`src/rtl/id_ex_operand_stage.sv`:
```
// rtl/id_ex_operand_stage.sv - ID/EX pipeline register with forwarding muxes and load-use hazard detection
module id_ex_operand_stage #(
    parameter int WIDTH = 32,
    parameter int RA    = 5
) (
    input  logic             clk,
    input  logic             reset,
    input  logic             stall,
    input  logic             flush,
    input  logic             id_valid,
    input  logic [WIDTH-1:0] id_rd1,
    input  logic [WIDTH-1:0] id_rd2,
    input  logic [WIDTH-1:0] id_imm,
    input  logic [RA-1:0]    id_rs,
    input  logic [RA-1:0]    id_rt,
    input  logic [RA-1:0]    id_rd,
    input  logic [2:0]       id_alu_control,
    input  logic             id_alu_src,
    input  logic             id_reg_dst,
    input  logic             id_reg_write,
    input  logic             id_mem_to_reg,
    input  logic             id_mem_write,
    input  logic             exmem_reg_write,
    input  logic [RA-1:0]    exmem_write_reg,
    input  logic [WIDTH-1:0] exmem_alu_result,
    input  logic             memwb_reg_write,
    input  logic [RA-1:0]    memwb_write_reg,
    input  logic [WIDTH-1:0] memwb_result,
    output logic [WIDTH-1:0] src_a,
    output logic [WIDTH-1:0] src_b,
    output logic [2:0]       ALU_control,
    output logic [WIDTH-1:0] ex_store_data,
    output logic [RA-1:0]    ex_write_reg,
    output logic             ex_valid,
    output logic             ex_reg_write,
    output logic             ex_mem_to_reg,
    output logic             ex_mem_write,
    output logic             hazard_stall
);

    logic             valid_q, reg_write_q, mem_to_reg_q, mem_write_q, alu_src_q;
    logic [RA-1:0]    rs_q, rt_q, write_reg_q;
    logic [WIDTH-1:0] rd1_q, rd2_q, imm_q;
    logic [2:0]       alu_control_q;

    logic             load_bubble;
    logic [WIDTH-1:0] rd1_d, rd2_d;
    logic [WIDTH-1:0] fwd_rs, fwd_rt;

    // Writeback happening on the capture edge would otherwise be missed by the stale regfile read.
    always_comb begin
        rd1_d = id_rd1;
        rd2_d = id_rd2;
        if (memwb_reg_write && (memwb_write_reg != '0) && (memwb_write_reg == id_rs))
            rd1_d = memwb_result;
        if (memwb_reg_write && (memwb_write_reg != '0) && (memwb_write_reg == id_rt))
            rd2_d = memwb_result;
    end

    assign hazard_stall = valid_q & mem_to_reg_q & (write_reg_q != '0) & id_valid
                        & ((write_reg_q == id_rs) | (write_reg_q == id_rt));
    assign load_bubble  = flush | hazard_stall | ~id_valid;

    always_ff @(posedge clk or posedge reset) begin
        if (reset) begin
            valid_q       <= 1'b0;
            rs_q          <= '0;
            rt_q          <= '0;
            write_reg_q   <= '0;
            rd1_q         <= '0;
            rd2_q         <= '0;
            imm_q         <= '0;
            alu_control_q <= 3'b000;
            alu_src_q     <= 1'b0;
            reg_write_q   <= 1'b0;
            mem_to_reg_q  <= 1'b0;
            mem_write_q   <= 1'b0;
        end else if (!stall) begin
            if (load_bubble) begin
                valid_q       <= 1'b0;
                rs_q          <= '0;
                rt_q          <= '0;
                write_reg_q   <= '0;
                rd1_q         <= '0;
                rd2_q         <= '0;
                imm_q         <= '0;
                alu_control_q <= 3'b000;
                alu_src_q     <= 1'b0;
                reg_write_q   <= 1'b0;
                mem_to_reg_q  <= 1'b0;
                mem_write_q   <= 1'b0;
            end else begin
                valid_q       <= 1'b1;
                rs_q          <= id_rs;
                rt_q          <= id_rt;
                write_reg_q   <= id_reg_dst ? id_rd : id_rt;
                rd1_q         <= rd1_d;
                rd2_q         <= rd2_d;
                imm_q         <= id_imm;
                alu_control_q <= id_alu_control;
                alu_src_q     <= id_alu_src;
                reg_write_q   <= id_reg_write;
                mem_to_reg_q  <= id_mem_to_reg;
                mem_write_q   <= id_mem_write;
            end
        end
    end

    // EX/MEM is the younger producer, so it wins over MEM/WB; $0 is never forwarded.
    always_comb begin
        fwd_rs = rd1_q;
        if (exmem_reg_write && (exmem_write_reg != '0) && (exmem_write_reg == rs_q))
            fwd_rs = exmem_alu_result;
        else if (memwb_reg_write && (memwb_write_reg != '0) && (memwb_write_reg == rs_q))
            fwd_rs = memwb_result;

        fwd_rt = rd2_q;
        if (exmem_reg_write && (exmem_write_reg != '0) && (exmem_write_reg == rt_q))
            fwd_rt = exmem_alu_result;
        else if (memwb_reg_write && (memwb_write_reg != '0) && (memwb_write_reg == rt_q))
            fwd_rt = memwb_result;
    end

    assign src_a         = fwd_rs;
    assign src_b         = alu_src_q ? imm_q : fwd_rt;
    assign ex_store_data = fwd_rt;
    assign ALU_control   = alu_control_q;
    assign ex_write_reg  = write_reg_q;
    assign ex_valid      = valid_q;
    assign ex_reg_write  = reg_write_q;
    assign ex_mem_to_reg = mem_to_reg_q;
    assign ex_mem_write  = mem_write_q;

endmodule

```
`config.mk`:
```
export PLATFORM = asap7
export DESIGN_NAME = id_ex_operand_stage
export DESIGN_NICKNAME = d
export VERILOG_FILES = /design/src/rtl/id_ex_operand_stage.sv
export SDC_FILE = /design/constraint.sdc
export NUM_CORES = 1
export LEC_CHECK = 0
export ABC_CLOCK_PERIOD_IN_PS = 290
export BUFFER_PORTS_ARGS = -buffer_cell BUFx2_ASAP7_75t_R
export CORE_UTILIZATION = 54
export CORNER = BC
export CTS_BUF_LIST = BUFx8_ASAP7_75t_R
export DETAILED_ROUTE_END_ITERATION = 10
export PLACE_DENSITY = 0.84
export SETUP_SLACK_MARGIN = 5.0
export SYNTH_ARGS = -nofsm -noshare
export SYNTH_HDL_FRONTEND = slang
export SYNTH_SLANG_ARGS = --single-unit
```
`constraint.sdc`:
```
# times in ps, capacitances in fF
create_clock -name clk -period 290 [get_ports clk]
set_input_delay 29 -clock clk [delete_from_list [all_inputs] [get_ports clk]]
set_output_delay 29 -clock clk [all_outputs]
set_load 2 [all_outputs]
```
==> results.md <==
* CP arrival at 264 ps
* Htree depth at 4
* Final WL at 3840 um
* Register area share after synthesis at 0.355
* Die area at 301 um2
* Max_slew headroom at 0.480
* Vias per Instance at 7.65
* Final period utilization at 1.01
* Worst VDD drop at 3.87 mV
* Tot GR Track Use at 0.151
* Fmax at 3.41 GHz
* First-pass GRT wire length at 5810 um
* CP Max Fanout at 8
* Crit path launch type: flop
* Worst Skew at 3.51 ps
* Xor/xnor share of the synthesized area at 0.0504
* YS warnings at 1
* Slew Viols, Final at 0
* Area delta synth->final at 31.1%
* Hold Slack at 1.83 ps
* Simple-gate portion of the synthesized area at 0.0693
* #FFs+latches synth at 119
* Clock Path Buffers at 2
* R2r setup slk at 35 ps
* Share of cells above drive strength 1 at 0.460
* Num rows at 56
* Worst slew pin tran at 166 ps
* WS Path Type: flop to primary output
* Post-route DRC at 0
* Largest family of logic cells by synthesized area: compound AO/OA/AOI/OAI gates
* Syn Inst Count at 972
* Crit. End Element: primary output
* Diodes inserted at 0
* Final ANT Viol Nets at 0
* Final setup violating endpoints at 3
* Unrepaired setup endpoints after global routing: true
* Compound-cell area share of the yosys netlist at 0.403
* Initial Util at 0.550
* Pre-Repair DR Iteration Count at 4
* Hold Path Class: input port to asynchronous set/reset pin
* Yosys cell types at 28
* Pin count of the biggest net entering global routing at 120
* PwrDens at 9670 nW/um2
* Clock transition at the registers of the reported paths at 13 ps
* Worst setup margin at -3.32 ps
* Post-DP HPWL at 2630 um
* Routed vias at 11800
* Mapped Avg Cell Area at 0.131 um2
* Port Buffers at 308
* Placed inst area at 154 um2
* Fin crit period at 293 ps
* Final Wtd Congestion at 0.592
* Adder-Cell Fraction of Synth Area at 0
* Total gr overflow at 0
* Pleak at 88.8 nW
* Root Driver: BUFx8
* Vias in the first global route at 10900
* Worst slack, placed at 31.9 ps
* Die W at 17.3 um
* Clock sinks at 119
* Final #Nets at 1623
* FILL cells at 1185
* Top Registers: imm_q (32), rd1_q (32), rd2_q (32)
* Ports at 309
* Critical path required time at 261 ps
* WL/cell at 2.48 um
* Die Y at 17.3 um
* Initial drt markers at 367
* Register area at 45.1 um2
* Outcome: finished, violations left
* Failing checks: negative setup slack
* CTS tree: built
* CTS Buf Count at 17
* Design Area, Final at 167 um2
* Clk Latency, worst-skew pair at 48 ps
* Area of the multi-input gates at 67.4 um2
* Max Cap Viol at 0
* Synthesized area at 127 um2
* Core Area at 231 um2
* Final number of hold-violating endpoints at 0
[path summary, 6_finish.rpt]
path | cells past startpoint | start | to
worst max-delay path | 7 | rt_q[0] | src_b[27]
min in group clk | 2 | id_rt[0] | rt_q[0]
max in group asynchronous | 3 | reset | rd2_q[1]
worst min register to register | 2 | rd2_q[27] | rd2_q[27]
worst min-delay path | 2 | reset | rd2_q[23]
worst max register to register | 6 | ex_write_reg[3] | rd2_q[4]
[per-layer routing]
metal / GRT usage / part of all wire / vias up / wire length, um
M7: 0 / 0 / - / 0
M6: 0 / 0 / 0 / 0
M5: 0.0528 / 0.051 / 2 / 197
M4: 0.0528 / 0.17 / 206 / 654
M3: 0.297 / 0.47 / 1273 / 1800
M2: 0.343 / 0.31 / 6160 / 1190
M1: - / - / 4198 / -
[per-stage QoR]
stage / TNS (ps) / power, mW / utilization / std cells
6_report: -4.65 / 1.61 / 0.722 / 1547
5_1_grt: -94.8 / 1.65 / 0.722 / 1547
4_1_cts: -3.54 / 1.59 / 0.715 / 1546
3_5_place_dp: 0 / 0.982 / 0.668 / 1457
3_3_place_gp: 0 / 0.978 / 0.668 / 1457
2_1_floorplan: 0 / 0.829 / - / 1090
[cell usage in the layout (no fill, tap or decap), types with 2 or more instances in the layout]
cell type	n
AO221x1	2
BUFx2	261
AO22x2	103
DFFASRHQNx1	119
BUFx6f	19
INVx2	4
INVx1	187
INVx3	3
BUFx8	21
AND5x1	4
AO21x1	161
AOI21x1	63
OAI22x1	30
OR5x1	3
BUFx4f	3
OA21x2	5
AND3x1	65
BUFx10	2
TIEHIx1	119
BUFx3	113
OA211x2	62
AO22x1	17
AND5x2	4
NAND2x1	3
XNOR2x2	20
BUFx12f	3
XOR2x2	20
AND2x2	8
NAND2x2	2
[worst max-delay path, cell delays in order (launching register included)]
cell	delay, ps
DFFASRHQNx1	51
XOR2x2	31
AND5x2	34
NAND2x2	15
BUFx12f	20
AO221x1	26
AO22x1	23
BUFx3	15
[repair_timing]
item,in CTS,in global routing
endpoints found under the setup margin,96,96
resized for setup,65,72
pin swaps,21,36
setup buffers,3,1
hold buffers,48,0
endpoints found under the hold margin,48,0
gates cloned,7,0
[logic make-up after synthesis]
kind of cell / after synthesis
xor gates and xnor gates: 40
buffers and inverters: 273
AOI/OAI and AO/OA: 444
other: 1
and+or+nand+nor: 95
DFF: 119
[area by class of cell]
cell class / count / area share
clock buffers: 21 / 0.0220
inverters: 186 / 0.0490
well taps: 112 / 0.0196
multi-input cells: 579 / 0.404
flip-flops and latches: 119 / 0.271
clock inverters: 10 / 0.00394
repair buffers: 401 / 0.199
tie cells: 119 / 0.0312
[Yosys cell counts]
master	number	share of area
AND2x2	9	0.0062
AND3x1	65	0.045
AND5x1	8	0.0073
AO21x1	161	0.11
AO21x2	1	0.00080
AO221x1	2	0.0023
AO22x1	17	0.018
AO22x2	103	0.12
AOI21x1	63	0.058
BUFx12f	1	0.0021
BUFx2	70	0.040
BUFx3	4	0.0028
BUFx6f	12	0.014
DFFASRHQNx1	119	0.35
INVx1	186	0.064
NAND2x1	5	0.0034
NAND3x1	1	0.0013
NOR2x2	1	0.0011
OA211x2	62	0.057
OA21x2	5	0.0040
OAI22x1	30	0.034
OR3x1	1	0.00069
OR4x1	1	0.00080
OR4x2	1	0.00092
OR5x1	3	0.0028
TIEHIx1	1	0.00034
XNOR2x2	20	0.025
XOR2x2	20	0.025
[power by group]
group	internal [mW]	total [mW]	leakage [nW]	switching, mW
Clock	0.338	0.590	3.60	0.252
Combinational	0.291	0.557	72.8	0.266
Sequential	0.439	0.466	12.4	0.0272
Total	1.07	1.61	88.8	0.544
Note: power is estimated with default switching activity, not from simulation.
